===== src/rtl/des_pkg.sv =====
// des_pkg: DES index tables, shift schedule, FSM states and bit-order helpers
package des_pkg;
    typedef enum logic [1:0] {ST_IDLE, ST_RUN, ST_DONE} state_e;

    localparam int SHIFTS [16] = '{1, 1, 2, 2, 2, 2, 2, 2, 1, 2, 2, 2, 2, 2, 2, 1};

    localparam int PC1_TAB [56] = '{
        57, 49, 41, 33, 25, 17,  9,  1, 58, 50, 42, 34, 26, 18,
        10,  2, 59, 51, 43, 35, 27, 19, 11,  3, 60, 52, 44, 36,
        63, 55, 47, 39, 31, 23, 15,  7, 62, 54, 46, 38, 30, 22,
        14,  6, 61, 53, 45, 37, 29, 21, 13,  5, 28, 20, 12,  4};

    localparam int PC2_TAB [48] = '{
        14, 17, 11, 24,  1,  5,  3, 28, 15,  6, 21, 10,
        23, 19, 12,  4, 26,  8, 16,  7, 27, 20, 13,  2,
        41, 52, 31, 37, 47, 55, 30, 40, 51, 45, 33, 48,
        44, 49, 39, 56, 34, 53, 46, 42, 50, 36, 29, 32};

    localparam int E_TAB [48] = '{
        32,  1,  2,  3,  4,  5,  4,  5,  6,  7,  8,  9,
         8,  9, 10, 11, 12, 13, 12, 13, 14, 15, 16, 17,
        16, 17, 18, 19, 20, 21, 20, 21, 22, 23, 24, 25,
        24, 25, 26, 27, 28, 29, 28, 29, 30, 31, 32,  1};

    localparam int P_TAB [32] = '{
        16,  7, 20, 21, 29, 12, 28, 17,  1, 15, 23, 26,  5, 18, 31, 10,
         2,  8, 24, 14, 32, 27,  3,  9, 19, 13, 30,  6, 22, 11,  4, 25};

    localparam logic [255:0] SBOX [8] = '{
        256'hE4D12FB83A6C5907_0F74E2D1A6CB9538_41E8D62BFC973A50_FC8249175B3EA06D,
        256'hF18E6B34972DC05A_3D47F28EC01A69B5_0E7BA4D158C6932F_D8A13F42B67C05E9,
        256'hA09E63F51DC7B428_D709346A285ECBF1_D6498F30B12C5AE7_1AD069874FE3B52C,
        256'h7DE3069A1285BC4F_D8B56F03472C1AE9_A690CB7DF13E5284_3F06A1D8945BC72E,
        256'h2C417AB6853FD0E9_EB2C47D150FA3986_421BAD78F9C5630E_B8C71E2D6F09A453,
        256'hC1AF92680D34E75B_AF427C9561DE0B38_9EF528C3704A1DB6_432C95FABE17608D,
        256'h4B2EF08D3C975A61_D0B7491AE35C2F86_14BDC37EAF680592_6BD814A7950FE23C,
        256'hD2846FB1A93E50C7_1FD8A374C56B0E92_7B419CE206ADF358_21E74A8DFC90356B};

    function automatic logic [63:0] des_conv(input logic [63:0] v);
        logic [63:0] o;
        for (int i = 0; i < 64; i++) o[i] = v[63 - i];
        return o;
    endfunction

    function automatic logic [55:0] pc1(input logic [63:0] k);
        logic [55:0] o;
        for (int i = 0; i < 56; i++) o[i] = k[6'(PC1_TAB[i] - 1)];
        return o;
    endfunction

    function automatic logic [47:0] pc2(input logic [55:0] cd);
        logic [47:0] o;
        for (int i = 0; i < 48; i++) o[i] = cd[6'(PC2_TAB[i] - 1)];
        return o;
    endfunction

    function automatic logic [27:0] rot28(input logic [27:0] v, input logic [1:0] s, input logic right);
        logic [55:0] w;
        w = right ? {v, v} << s : {v, v} >> s;
        return right ? w[55:28] : w[27:0];
    endfunction
endpackage


===== src/rtl/des_f_function.sv =====
// des_f_function: combinational DES round function (E, key mix, S1-S8, P)
module des_f_function
    import des_pkg::*;
(
    input  logic [31:0] i_r,
    input  logic [47:0] i_k,
    output logic [31:0] o_f
);
    logic [47:0] x;
    logic [31:0] s;

    always_comb begin
        for (int i = 0; i < 48; i++) x[i] = i_r[5'(E_TAB[i] - 1)] ^ i_k[i];
    end

    for (genvar j = 0; j < 8; j++) begin : g_sbox
        logic [5:0] idx;
        logic [3:0] nib;
        assign idx = {x[6*j], x[6*j+5], x[6*j+1], x[6*j+2], x[6*j+3], x[6*j+4]};
        assign nib = 4'(SBOX[j] >> {~idx, 2'b00});
        assign s[4*j +: 4] = {nib[0], nib[1], nib[2], nib[3]};
    end

    always_comb begin
        for (int i = 0; i < 32; i++) o_f[i] = s[5'(P_TAB[i] - 1)];
    end
endmodule


===== src/rtl/des_round_engine.sv =====
// des_round_engine: iterative 16-round DES Feistel core with on-the-fly key schedule
module des_round_engine
    import des_pkg::*;
#(
    parameter int NUM_ROUNDS = 16
) (
    input  logic        i_clk,
    input  logic        i_rst,
    input  logic        i_start,
    input  logic        i_decrypt,
    input  logic [63:0] i_key,
    input  logic [63:0] i_permuted_text,
    output logic        o_busy,
    output logic        o_done,
    output logic [63:0] o_preoutput
);
    state_e      state_q, state_d;
    logic [31:0] l_q, l_d, r_q, r_d, f_out;
    logic [27:0] c_q, c_d, d_q, d_d, c_rot, d_rot;
    logic [4:0]  round_q, round_d;
    logic        dec_q, dec_d;
    logic [63:0] pre_q, pre_d;
    logic [47:0] subkey;
    logic [3:0]  sh_idx;
    logic [1:0]  sh;

    always_comb begin
        sh_idx = dec_q ? 4'(5'd17 - round_q) : 4'(round_q - 5'd1);
        sh = (dec_q && round_q == 5'd1) ? 2'd0 : 2'(SHIFTS[sh_idx]);
        c_rot = rot28(c_q, sh, dec_q);
        d_rot = rot28(d_q, sh, dec_q);
        subkey = pc2({d_rot, c_rot});
    end

    des_f_function u_f (
        .i_r(r_q),
        .i_k(subkey),
        .o_f(f_out)
    );

    always_comb begin
        state_d = state_q;
        l_d = l_q;
        r_d = r_q;
        c_d = c_q;
        d_d = d_q;
        round_d = round_q;
        dec_d = dec_q;
        pre_d = pre_q;
        if (i_start && state_q != ST_RUN) begin
            state_d = ST_RUN;
            l_d = i_permuted_text[31:0];
            r_d = i_permuted_text[63:32];
            {d_d, c_d} = pc1(i_key);
            round_d = 5'd1;
            dec_d = i_decrypt;
        end else if (state_q == ST_RUN) begin
            l_d = r_q;
            r_d = l_q ^ f_out;
            c_d = c_rot;
            d_d = d_rot;
            round_d = round_q + 5'd1;
            if (round_q == 5'(NUM_ROUNDS)) begin
                state_d = ST_DONE;
                pre_d = {r_q, l_q ^ f_out};
            end
        end else if (state_q == ST_DONE) begin
            state_d = ST_IDLE;
        end
    end

    always_ff @(posedge i_clk) begin
        if (i_rst) begin
            state_q <= ST_IDLE;
            l_q <= '0;
            r_q <= '0;
            c_q <= '0;
            d_q <= '0;
            round_q <= '0;
            dec_q <= 1'b0;
            pre_q <= '0;
        end else begin
            state_q <= state_d;
            l_q <= l_d;
            r_q <= r_d;
            c_q <= c_d;
            d_q <= d_d;
            round_q <= round_d;
            dec_q <= dec_d;
            pre_q <= pre_d;
        end
    end

    assign o_busy = state_q == ST_RUN;
    assign o_done = state_q == ST_DONE;
    assign o_preoutput = pre_q;
endmodule


===== config.mk =====
export PLATFORM = ihp-sg13g2
export DESIGN_NAME = des_round_engine
export DESIGN_NICKNAME = d
export VERILOG_FILES = /design/src/rtl/des_pkg.sv /design/src/rtl/des_f_function.sv /design/src/rtl/des_round_engine.sv
export SDC_FILE = /design/constraint.sdc
export NUM_CORES = 1
export LEC_CHECK = 0
export ABC_AREA = 1
export BUFFER_PORTS_ARGS = -buffer_cell sg13g2_buf_4
export CAP_MARGIN = 15
export CORE_MARGIN = 18
export CORE_UTILIZATION = 35
export CTS_CLUSTER_SIZE = 6
export DETAILED_ROUTE_END_ITERATION = 16
export PLACE_DENSITY = 0.57
export SLEW_MARGIN = 20
export SYNTH_ARGS = -nofsm -noshare
export SYNTH_HDL_FRONTEND = slang
export SYNTH_SLANG_ARGS = --single-unit

===== constraint.sdc =====
create_clock -name i_clk -period 2.6 [get_ports i_clk]
set_input_delay 0.26 -clock i_clk [delete_from_list [all_inputs] [get_ports i_clk]]
set_output_delay 0.26 -clock i_clk [all_outputs]
set_load 0.02 [all_outputs]

======== After elaboration in Yosys (flattened, before gate mapping) ========
Memory sizes are Yosys's and may differ from the RTL's.
Cells that the tools add are included.
storage, ports and cells
  input bits .............................. 132
  memories kept ........................... 1
  register bits after elaboration ......... 164
  bits in read-only memories .............. 512
  output and inout bits ................... 66
  logic and storage cells ................. 83
memory list
  name              depth  bits a word  read ports  clocked after Yosys merged registers in  write ports  RTL line                source
  (name not given)  16     32           1           0                                        0            des_round_engine.sv:29  sh = (dec_q && round_q == 5'd1) ? 2'd0 : 2'(SHIFTS[sh_idx]);
cells by class
  $add $sub $neg .......................... 3
  order comparisons ....................... 1
  muxes and demuxes ....................... 18
  reductions and logical operators ........ 9
  equality and inequality tests ........... 7
  shifts and indexed selects .............. 6
  bitwise operators ....................... 29
operators by type and width
  kind                   count
  $shr 256x8->4 const A  3
  $shr 255x8->4 const A  1
  $mux 32                4
  $mux 28                3
  $mux 56                1
  $shl 56x2->56          1
  $shr 56x2->56          1
  $xor 32x32->32         1
  $xor 1x1->1            22
  $not 6->6              3
  $mux 2                 6
  $not 5->6              1
  $add 5x1->5 const B    1
  $eq 5x1->1 const B     1
  $eq 5x5->1 const B     1
  $ge 5x5->1 const B     1
  $not 4->5              1
  $mux 4                 1
  $ne 2x1->1 const B     2
  $reduce_and 2->1       2
  $reduce_bool 2->1      2
  $sub 1x4->4 const A    1
  $sub 4x1->4 const B    1
  $mux 1                 3
  other kinds (8)        9

======== Logic depth before layout (Yosys ltp) ========
Gate-level depths: netlist of run 1.
  depth in word-level cells ............... 16
  gate-level depth with buffers ........... 24

======== Hierarchy ========
A second synthesis of run 1 with hierarchy kept.
unflattened totals
  cells, all modules ...................... 1701
  area total of the unflattened synthesis .. 22306.0 um^2
by module, submodules not included
  module            area each (um^2)  cells an instance  instances  seq. area each (um^2)
  des_round_engine  19666.4           1404               1          9405.8
  des_f_function    2639.7            297                1          0.0

======== Worst setup path before layout of run 1 ========
Ideal clock, no wire load.
  path kind ............................... register -> register
  start ................................... register round_q[0]
  end ..................................... register r_q[8]
  setup slack ............................. 700 ps
  data required time ...................... 2476 ps
  cell stages (with the launch flop) ...... 20
  data arrival time ....................... 1776 ps
  path buffers ............................ 3
  clock period less this slack ............ 1900 ps
  cells stage by stage .................... dfrbpq_1 buf_16 nand2_1 nor2_1 nand2_2 buf_4 inv_4 buf_4 o21ai_1 nand2_1 nand3_1 xnor2_1 inv_2 a21oi_1 nand2_1 a21oi_1 nand2b_1 xnor2_1 nand2_1 a21oi_1
between the ends
  word-level cells in the longest chain between the ends .. 16
  elaborated cells between the ends (all ways) .. 25
  those cells by class .................... add/sub (2); order compare (1); eq/ne (1); shift (3); mux (8); bitwise (8); reduce/logical (1); memory (1)
RTL lines
  element                                                RTL line                source
  start: declaration                                     des_round_engine.sv:20  logic [4:0] round_q, round_d;
  start signal: assignment                               des_round_engine.sv:88  round_q <= round_d;
  $sub 4x1->4 / $sub 1x4->4 (equally long branches)      des_round_engine.sv:28  sh_idx = dec_q ? 4'(5'd17 - round_q) : 4'(round_q - 5'd1);
  $mux 4                                                 des_round_engine.sv:28
  $not 4->5 (not written as such)                        des_round_engine.sv:29
  $mem_v2 16x32 / $ge 5x5->1 (equally long branches)     --
  $mux 2 (not written as such) (2 in series)             des_round_engine.sv:29
  $mux 2 (*)                                             des_round_engine.sv:29
  $shr 56x2->56 / $shl 56x2->56 (equally long branches)  des_pkg.sv:59           w = right ? {v, v} << s : {v, v} >> s;
  $mux 56 (*)                                            des_pkg.sv:59
  $mux 28 (*)                                            des_pkg.sv:60           return right ? w[55:28] : w[27:0];
  $xor 1x1->1                                            des_f_function.sv:13    for (int i = 0; i < 48; i++) x[i] = i_r[5'(E_TAB[i] - 1)] ^ i_k[i];
  $not 5->6 (*)                                          des_f_function.sv:20    assign nib = 4'(SBOX[j] >> {~idx, 2'b00});
  $shr 256x8->4 (*)                                      des_f_function.sv:20
  $xor 32x32->32 (*)                                     des_round_engine.sv:59  r_d = l_q ^ f_out;
  $mux 32 (*)                                            des_round_engine.sv:57  end else if (state_q == ST_RUN) begin
  $mux 32 (*)                                            des_round_engine.sv:50  if (i_start && state_q != ST_RUN) begin
  end signal: assignment                                 des_round_engine.sv:85  r_q <= r_d;
  end: declaration                                       des_round_engine.sv:18  logic [31:0] l_q, l_d, r_q, r_d, f_out;
Mark *: on every way between the ends. The rest lies on a longest branch, timed or not. The select of a mux whose other input is x is not followed.
A chain may end at the register's enable or synchronous reset.

======== Worst setup path after layout of run 1 ========
  start ................................... register round_q[0]
  end ..................................... register r_q[9]
between the ends
  word-level cells in the longest chain between the ends .. 16
  elaborated cells between the ends (all ways) .. 25
  those cells by class .................... add/sub (2); order compare (1); eq/ne (1); shift (3); mux (8); bitwise (8); reduce/logical (1); memory (1)
RTL lines
  element                                                RTL line
  $sub 4x1->4 / $sub 1x4->4 (equally long branches)      des_round_engine.sv:28
  $mux 4                                                 des_round_engine.sv:28
  $not 4->5 (not written as such)                        des_round_engine.sv:29
  $mem_v2 16x32 / $ge 5x5->1 (equally long branches)     --
  $mux 2 (not written as such) (2 in series)             des_round_engine.sv:29
  $mux 2 (*)                                             des_round_engine.sv:29
  $shr 56x2->56 / $shl 56x2->56 (equally long branches)  des_pkg.sv:59
  $mux 56 (*)                                            des_pkg.sv:59
  $mux 28 (*)                                            des_pkg.sv:60
  $xor 1x1->1                                            des_f_function.sv:13
  $not 6->6 (*)                                          des_f_function.sv:20
  $shr 255x8->4 (*)                                      des_f_function.sv:20
  $xor 32x32->32 (*)                                     des_round_engine.sv:59
  $mux 32 (*)                                            des_round_engine.sv:57
  $mux 32 (*)                                            des_round_engine.sv:50
Marked as above.

==> key figures, run 1 <==
Status
  • Failing checks: max-fanout violations
  • Outcome: finished with violations

Timing
  • Fin. max-slew vios: 0
  • Max_slew headroom: 0.844
  • Final Cycle Share: 0.890
  • Pins over their fanout limit: 1
  • Clock Skew: between 0.02 and 0.03 ns
  • Final setup violation count: 0
  • Min Clock Period, post-route: about 2.3 ns
  • Slew @ Worst Pin: a little under 0.4 ns
  • Fmax achieved: ~0.43 GHz
  • Hold Vio Cnt, Final: 0

Pwr
  • P_int: between 5000 and 6000 uW
  • Peak VDD IR: ~0.019 V
  • LEAKAGE: 1.63 uW
  • Clock network fraction of design power: 0.380
  • Power per cell area: about 340 nW/um^2
  • Psw: roughly 1700 uW
  • Sequential fraction of design power: 0.428
  • Switch share: 0.249
  • Comb pwr share: 0.192

Drt
  • DR vias/cell: 5.64
  • Wire length on Metal3: 17.7 mm
  • Antenna Nets Post-Route: 0
  • Routed wire per std cell: approximately 25 um
  • Routed WL: 40.3 mm
  • Metal2 wire length: 21.4 mm
  • Metal4 routed WL: ~1.2 mm
  • Drt pass-1 iters: 4
  • Residual DRC: 0
  • Via count: approximately 9000
  • Iteration-0 DRC Markers: between 400 and 500

Layout
  • Fin util: 0.452
  • Share of cells above drive strength 1: 0.148
  • Area Growth Syn to Fin: 28.0%
  • Post-Layout Cell Count: ~1600
  • Layout net count: ~1700
  • Inserted Diodes: 0
  • Fillers: 2845

GRT
  • Vias in the first global route: about 9000
  • Largest net degree at the start of global routing: 17
  • First-pass GRT wire length: approximately 62 mm
  • GRT Overall Usage: 0.0871
  • Overflow left after global routing: 0
  • Initial antenna violation count: 0

Synth
  • Most common cell in the netlist: nand2_1
  • Top_reg_cell synth: dfrbpq_1
  • Register area share after synthesis: 0.408
  • Syn_area_per_cell: about 13 um^2
  • Synthesized flop and latch total: ~130
  • Leading post-synthesis cells by cell area: dfrbpq_1 (41%), nand2_1 (14%), a21oi_1 (8.1%)
  • Synth top cells by count: nand2_1 (313), a21oi_1 (142), dfrbpq_1 (132), o21ai_1 (117), nand3_1 (108)
  • Yosys cell types: 34
  • Ys Warns: 1
  • Cell area after synthesis: about 16000 um^2
  • Area share of the largest cell type after synthesis: 0.408
  • Cells after Synth: 1239
  • Post-synth top area cell: dfrbpq_1

Critical path
  • Slowest stage delay, CP: around 0.23 ns
  • CP dominant cell by count: nand2_1
  • Critical Path Slowest Stage Cell: dfrbpq_2
  • Crit Path Category: flop to flop
  • Worst path bufs/invs: 4
  • Req. time, crit path: approximately 2.9 ns
  • CP Max Fanout: 7
  • CP delay by family, top: simple AND/OR/NAND/NOR gates
  • Critical Path End Type: flop
  • Setup crit start kind: flop
  • CP arrival: between 2 and 3 ns
  • Worst path cell trace: inv_4, nand2_2, nor2b_2, nand2_2, inv_8, buf_1, nand2_2, nand3_1, nand2_1, nand2_2, xor2_1, inv_2, nand2_1, a21oi_1, nand2_1, nand2_1, nand2_1, nand2_1, nand2_1, nand3_1, a21oi_1

Run
  • Max cap viols: 0

Clock network
  • CTS tree: built
  • CTS sink count: around 130
  • Clock Latency Late Sink: 0.39 ns
  • Root Buffer: buf_8
  • # H-tree levels: 5
  • Clock slew at reported path FFs: roughly 0.030 ns
  • Clock Path Buffers: 3
  • CTS Buf Count: 49

Placed design
  • GPL Wtd Cong: between 0.4 and 0.5
  • HPWL after detailed placement: 32.5 mm
  • I/O Buffers: ~110
  • Placed cells: roughly 1500

Floorplanning
  • Core area: about 45000 um^2
  • I/O pin cnt: about 200
  • Die Ht: 249 um
  • Horiz. Die Dim: 249 um
  • # Taps: 0
  • Starting density of the core: 0.353
  • DIE AREA: 61900 um^2
  • Number of core rows: between 50 and 60

Min path
  • Hold Path Class: primary input to flop
-- logic make-up after synthesis --
group           Yosys count  share of synthesized area
other cells               2                   0.000916
buf+inv                 179                     0.0849
simple gates            592                      0.298
flops                   132                      0.408
xor+xnor                 25                     0.0229
compound gates          309                      0.185
-- per-layer routing --
layer | up-vias | share of wire | GRT usage
Metal5 | - | 0.00097 | 0
Metal4 | 7 | 0.029 | 0.00148
Metal2 | 4004 | 0.53 | 0.216
Metal1 | 4763 | - | -
Metal3 | 207 | 0.44 | 0.139
-- placed cells by master, fill, tap and decap left out, drive strengths merged, types with 7 or more instances in the layout --
master,count
nand2,344
nor3,9
nand3b,7
nand3,108
a21oi,144
nor2,100
inv,96
a221oi,9
o21ai,117
xnor2,19
nor2b,10
tiehi,132
a22oi,38
dfrbpq,132
tielo,16
buf,288
-- sequential cells by signal (all words and copies together) (netlist names) --
register	count
o_preoutput	48
r_q	32
c_q	28
l_q	16
round_q	5
state_q	2
dec_q	1
-- per-stage QoR --
step	total power [uW]	setup TNS [ns]	setup slack (ns)	area, um^2	hold WS (ns)
2_1_floorplan	3870	0	0.700	16900	0.281
3_3_place_gp	4230	0	0.185	18600	0.280
3_5_place_dp	4240	0	0.159	18600	0.284
4_1_cts	6870	0	0.159	20100	0.0210
5_1_grt	7220	-0.000336	-0.000336	20300	0.00141
6_report	6880	0	0.285	20300	0.0718
-- layout make-up --
type	instances	area, um^2	area share
tie	148	1070	0.0529
timing repair buffer	240	2630	0.130
clock buffer	49	1500	0.0741
multi-input combinational	926	8060	0.397
clock inverter	4	21.8	0.00107
sequential	132	6470	0.319
inverter	92	537	0.0265
-- what timing repair did --
| action | 4_1_cts | 5_1_grt |
|---|---|---|
| resized for setup | 0 | 13 |
| endpoints found under the hold margin | 0 | 2 |
| hold buffers | 0 | 1 |
| setup buffers | 0 | 18 |
| setup endpoints to repair | 0 | 32 |
-- worst paths after layout --
check / startpoint / endpoint / slack, ns / cells past startpoint
max: round_q[0] / r_q[9] / 0.28 / 21
min: i_permuted_text[35] / r_q[3] / 0.07 / 3
min reg2reg: o_preoutput[60] / o_preoutput[60] / 0.29 / 2
max reg2reg: round_q[0] / r_q[9] / 0.28 / 21
-- power groups by stage --
stage	Combinational (uW)	Sequential, uW	Clock [uW]
2_1_floorplan	942	2930	0
3_3_place_gp	1270	2970	0
3_5_place_dp	1270	2970	0
4_1_cts	1280	2950	2650
5_1_grt	1500	2950	2760
6_report	1320	2940	2610
-- tightest hold or removal path: stages --
cell and delay [ns]:
buf_4 0.06, a22oi_1 0.06, nor2_1 0.04
Power figures use the tool's default switching activity.
==> run 2: changes to the inputs <==
--- a/config.mk
+++ b/config.mk
@@ -12,8 +12,9 @@
 export CORE_UTILIZATION = 35
 export CTS_CLUSTER_SIZE = 6
 export DETAILED_ROUTE_END_ITERATION = 16
-export PLACE_DENSITY = 0.57
+export PLACE_DENSITY = 0.52
 export SLEW_MARGIN = 20
 export SYNTH_ARGS = -nofsm -noshare
 export SYNTH_HDL_FRONTEND = slang
+export SYNTH_HIERARCHICAL = 1
 export SYNTH_SLANG_ARGS = --single-unit
==> run 2 against run 1 <==
  * The run still ends with max-fanout violations unresolved
  * Global-route usage grew 0.18 points
  * First-iteration DRC count grew 22%
  * Routed wire length grew 20%
  * Non-clock buffer count grew 249
  * Worst setup slack lost 0.21 ns
  * Critical path depth grew 7
  * Combinational power grew 52%
  * Sequential power grew 25%
  * Total power grew 22%
  * Clock skew grew 0.0053 ns
  * Maximum frequency shrank 8.3%
  * Critical path type unchanged
  * Largest cell class unchanged
==> key figures, run 2 <==
Status
  • Outcome: finished with violations (unchanged)
  • Failing checks: max-fanout violations (unchanged)

Min path
  • Hold depth: 3 (unchanged)
  • HP Start: i_permuted_text[41] (was i_permuted_text[35])
  • Hold EP: r_q[9] (was r_q[3])
  • Hold Path Class: primary input to flop (unchanged)

Floorplanning
  • I/O pin cnt: 198 (unchanged)
  • Horiz. Die Dim: 265 um (was 249 um)
  • Number of core rows: 60 (was 56)
  • Core area: 51900 um^2 (was 44900 um^2)
  • DIE AREA: 70400 um^2 (was 61900 um^2)
  • # Taps: 0 (unchanged)
  • Starting density of the core: 0.355 (was 0.353)
  • Die Ht: 265 um (was 249 um)

Critical path
  • Critical Path End Type: flop (unchanged)
  • Req. time, crit path: 2.85 ns (was 2.86 ns)
  • R2R cell count: 28 (was 21)
  • Critical Path Slowest Stage Cell: dfrbpq_2 (unchanged)
  • CP Max Fanout: 7 (unchanged)
  • Slowest stage delay, CP: 0.21 ns (was 0.23 ns)
  • Worst path bufs/invs: 8 (was 4)
  • Capturing point of the worst reg2reg path: r_q[15] (was r_q[9])
  • Beginning of the worst register-to-register path: round_q[1] (was round_q[0])
  • CP arrival: 2.77 ns (was 2.57 ns)
  • Crit Path Category: flop to flop (unchanged)
  • CP delay by family, top: simple AND/OR/NAND/NOR gates (unchanged)
  • Reg2Reg Setup Slack: 0.07 ns (was 0.28 ns)
  • Setup crit start kind: flop (unchanged)

GRT
  • GRT Overall Usage: 0.0889 (was 0.0871)
  • Overflow left after global routing: 0 (unchanged)
  • First-pass GRT wire length: 72.7 mm (was 62.0 mm)
  • Largest net degree at the start of global routing: 17 (unchanged)
  • Vias in the first global route: 10700 (was 8996)
  • Initial antenna violation count: 0 (unchanged)

Layout
  • Fin util: 0.493 (was 0.452)
  • Inserted Diodes: 0 (unchanged)
  • Layout net count: 2096 (was 1721)
  • Area Growth Syn to Fin: 38.8% (was 28.0%)
  • Commonest non-fill, non-tap cell in the layout: nand2_1 (unchanged)
  • Most frequent cells in the layout: nand2_1 (271), buf_1 (261), a21oi_1 (210) (was nand2_1 (306), a21oi_1 (142), tiehi (132))
  • Max FFs per register: 64 (was 48)
  • Share of cells above drive strength 1: 0.168 (was 0.148)

Drt
  • Antenna Nets Post-Route: 0 (unchanged)
  • Metal4 routed WL: 948 um (was 1.19 mm)
  • Wire length on Metal3: 22.4 mm (was 17.7 mm)
  • DR vias/cell: 5.38 (was 5.64)
  • Top Layer Used: Metal5 (unchanged)
  • Routed wire per std cell: 24.6 um (was 25.4 um)
  • Via count: 10600 (was 8981)
  • Metal2 wire length: 25.1 mm (was 21.4 mm)
  • Residual DRC: 0 (unchanged)
  • Drt pass-1 iters: 5 (was 4)
  • Routed WL: 48.4 mm (was 40.3 mm)
  • Iteration-0 DRC Markers: 552 (was 454)

Synth
  • Cell area after synthesis: 18400 um^2 (was 15900 um^2)
  • Syn_area_per_cell: 13.4 um^2 (was 12.8 um^2)
  • Ys Warns: 4 (was 1)
  • Cells after Synth: 1370 (was 1239)

Timing
  • Max_slew headroom: 0.755 (was 0.844)
  • Hold Vio Cnt, Final: 0 (unchanged)
  • Fin. max-slew vios: 0 (unchanged)
  • Final Cycle Share: 0.971 (was 0.890)
  • Min Clock Period, post-route: 2.53 ns (was 2.32 ns)
  • Setup_tns: 0 ns (unchanged)
  • Pins over their fanout limit: 1 (unchanged)
  • Setup ws final: 0.0748 ns (was 0.285 ns)
  • Unrepaired setup endpoints after global routing: yes
  • Fmax achieved: 0.396 GHz (was 0.432 GHz)
  • Final setup violation count: 0 (unchanged)
  • Slew @ Worst Pin: 0.614 ns (was 0.391 ns)
  • Clock Skew: 0.0310 ns (was 0.0257 ns)

Run
  • Max cap viols: 0 (unchanged)

Clock network
  • Clock slew at reported path FFs: 0.03 ns (about the same)
  • Clock Path Buffers: 3 (unchanged)
  • Root Buffer: buf_8 (unchanged)
  • CTS Buf Count: 49 (unchanged)
  • CTS sink count: 164 (was 132)
  • Clock Latency Late Sink: 0.39 ns (about the same)
  • CTS tree: built (unchanged)
  • # H-tree levels: 5 (unchanged)

Placed design
  • I/O Buffers: 145 (was 113)
  • HPWL after detailed placement: 38.6 mm (was 32.5 mm)
  • GPL Wtd Cong: 0.519 (was 0.494)
  • Dpl ws: -0.0159 ns (was 0.159 ns)

Pwr
  • LEAKAGE: 1.78 uW (was 1.63 uW)
  • Power per cell area: 329 nW/um^2 (was 339 nW/um^2)
  • Peak VDD IR: 0.0226 V (was 0.0195 V)
==> run 2: report_power, final <==
part           internal [uW]  switching [uW]
Sequential              3570            92.6
Combinational            865            1140
Clock                   1830             913
Total                   6270            2150
==> run 2: repair_timing <==
item / CTS / global route
hold buffers: 0 / 28
cloned: 0 / 0
hold endpoints to repair: 0 / 28
gates resized for setup: 1 / 91
pin swaps: 2 / 39
endpoints found under the setup margin: 4 / 32
setup buffers: 2 / 28
==> run 2: area by class of cell <==
class / count / area, um^2
clock buffers: 49 / 1500
clock inverters: 4 / 21.8
fillers: 3216 / 26400
inverters: 118 / 660
multi-input cells: 962 / 8880
flip-flops and latches: 164 / 8040
tie cells: 180 / 1310
repair buffers: 489 / 5160
==> run 2: metrics by stage <==
step	cells	power, uW	instance area (um^2)	hold slack [ns]
after floorplan	1548	4790	19700	0.281
after global placement	1856	5460	23000	0.278
after detailed placement	1856	5470	23000	0.281
after CTS	1911	8230	24500	0.0248
after global routing	1966	8820	25600	0.00342
final	1966	8420	25600	0.0726
==> run 2: worst max path at each step <==
stage / from / end / cells after the start
detailed placement: round_q[1] / r_q[29] / 26
CTS: round_q[1] / r_q[12] / 26
finish: round_q[1] / r_q[15] / 28
global route: round_q[2] / o_preoutput[15] / 26
floorplan: dec_q / r_q[12] / 27
global placement: dec_q / r_q[29] / 26
==> run 2: worst min-delay path, cell delays in order <==
cell	delay (ns)
buf_4	0.06
inv_1	0.03
a221oi_1	0.06
==> run 2: per-layer routing <==
layer	GRT usage	vias up
Metal5	0	-
Metal4	0	4
Metal3	0.153	166
Metal2	0.207	4762
Metal1	-	5650
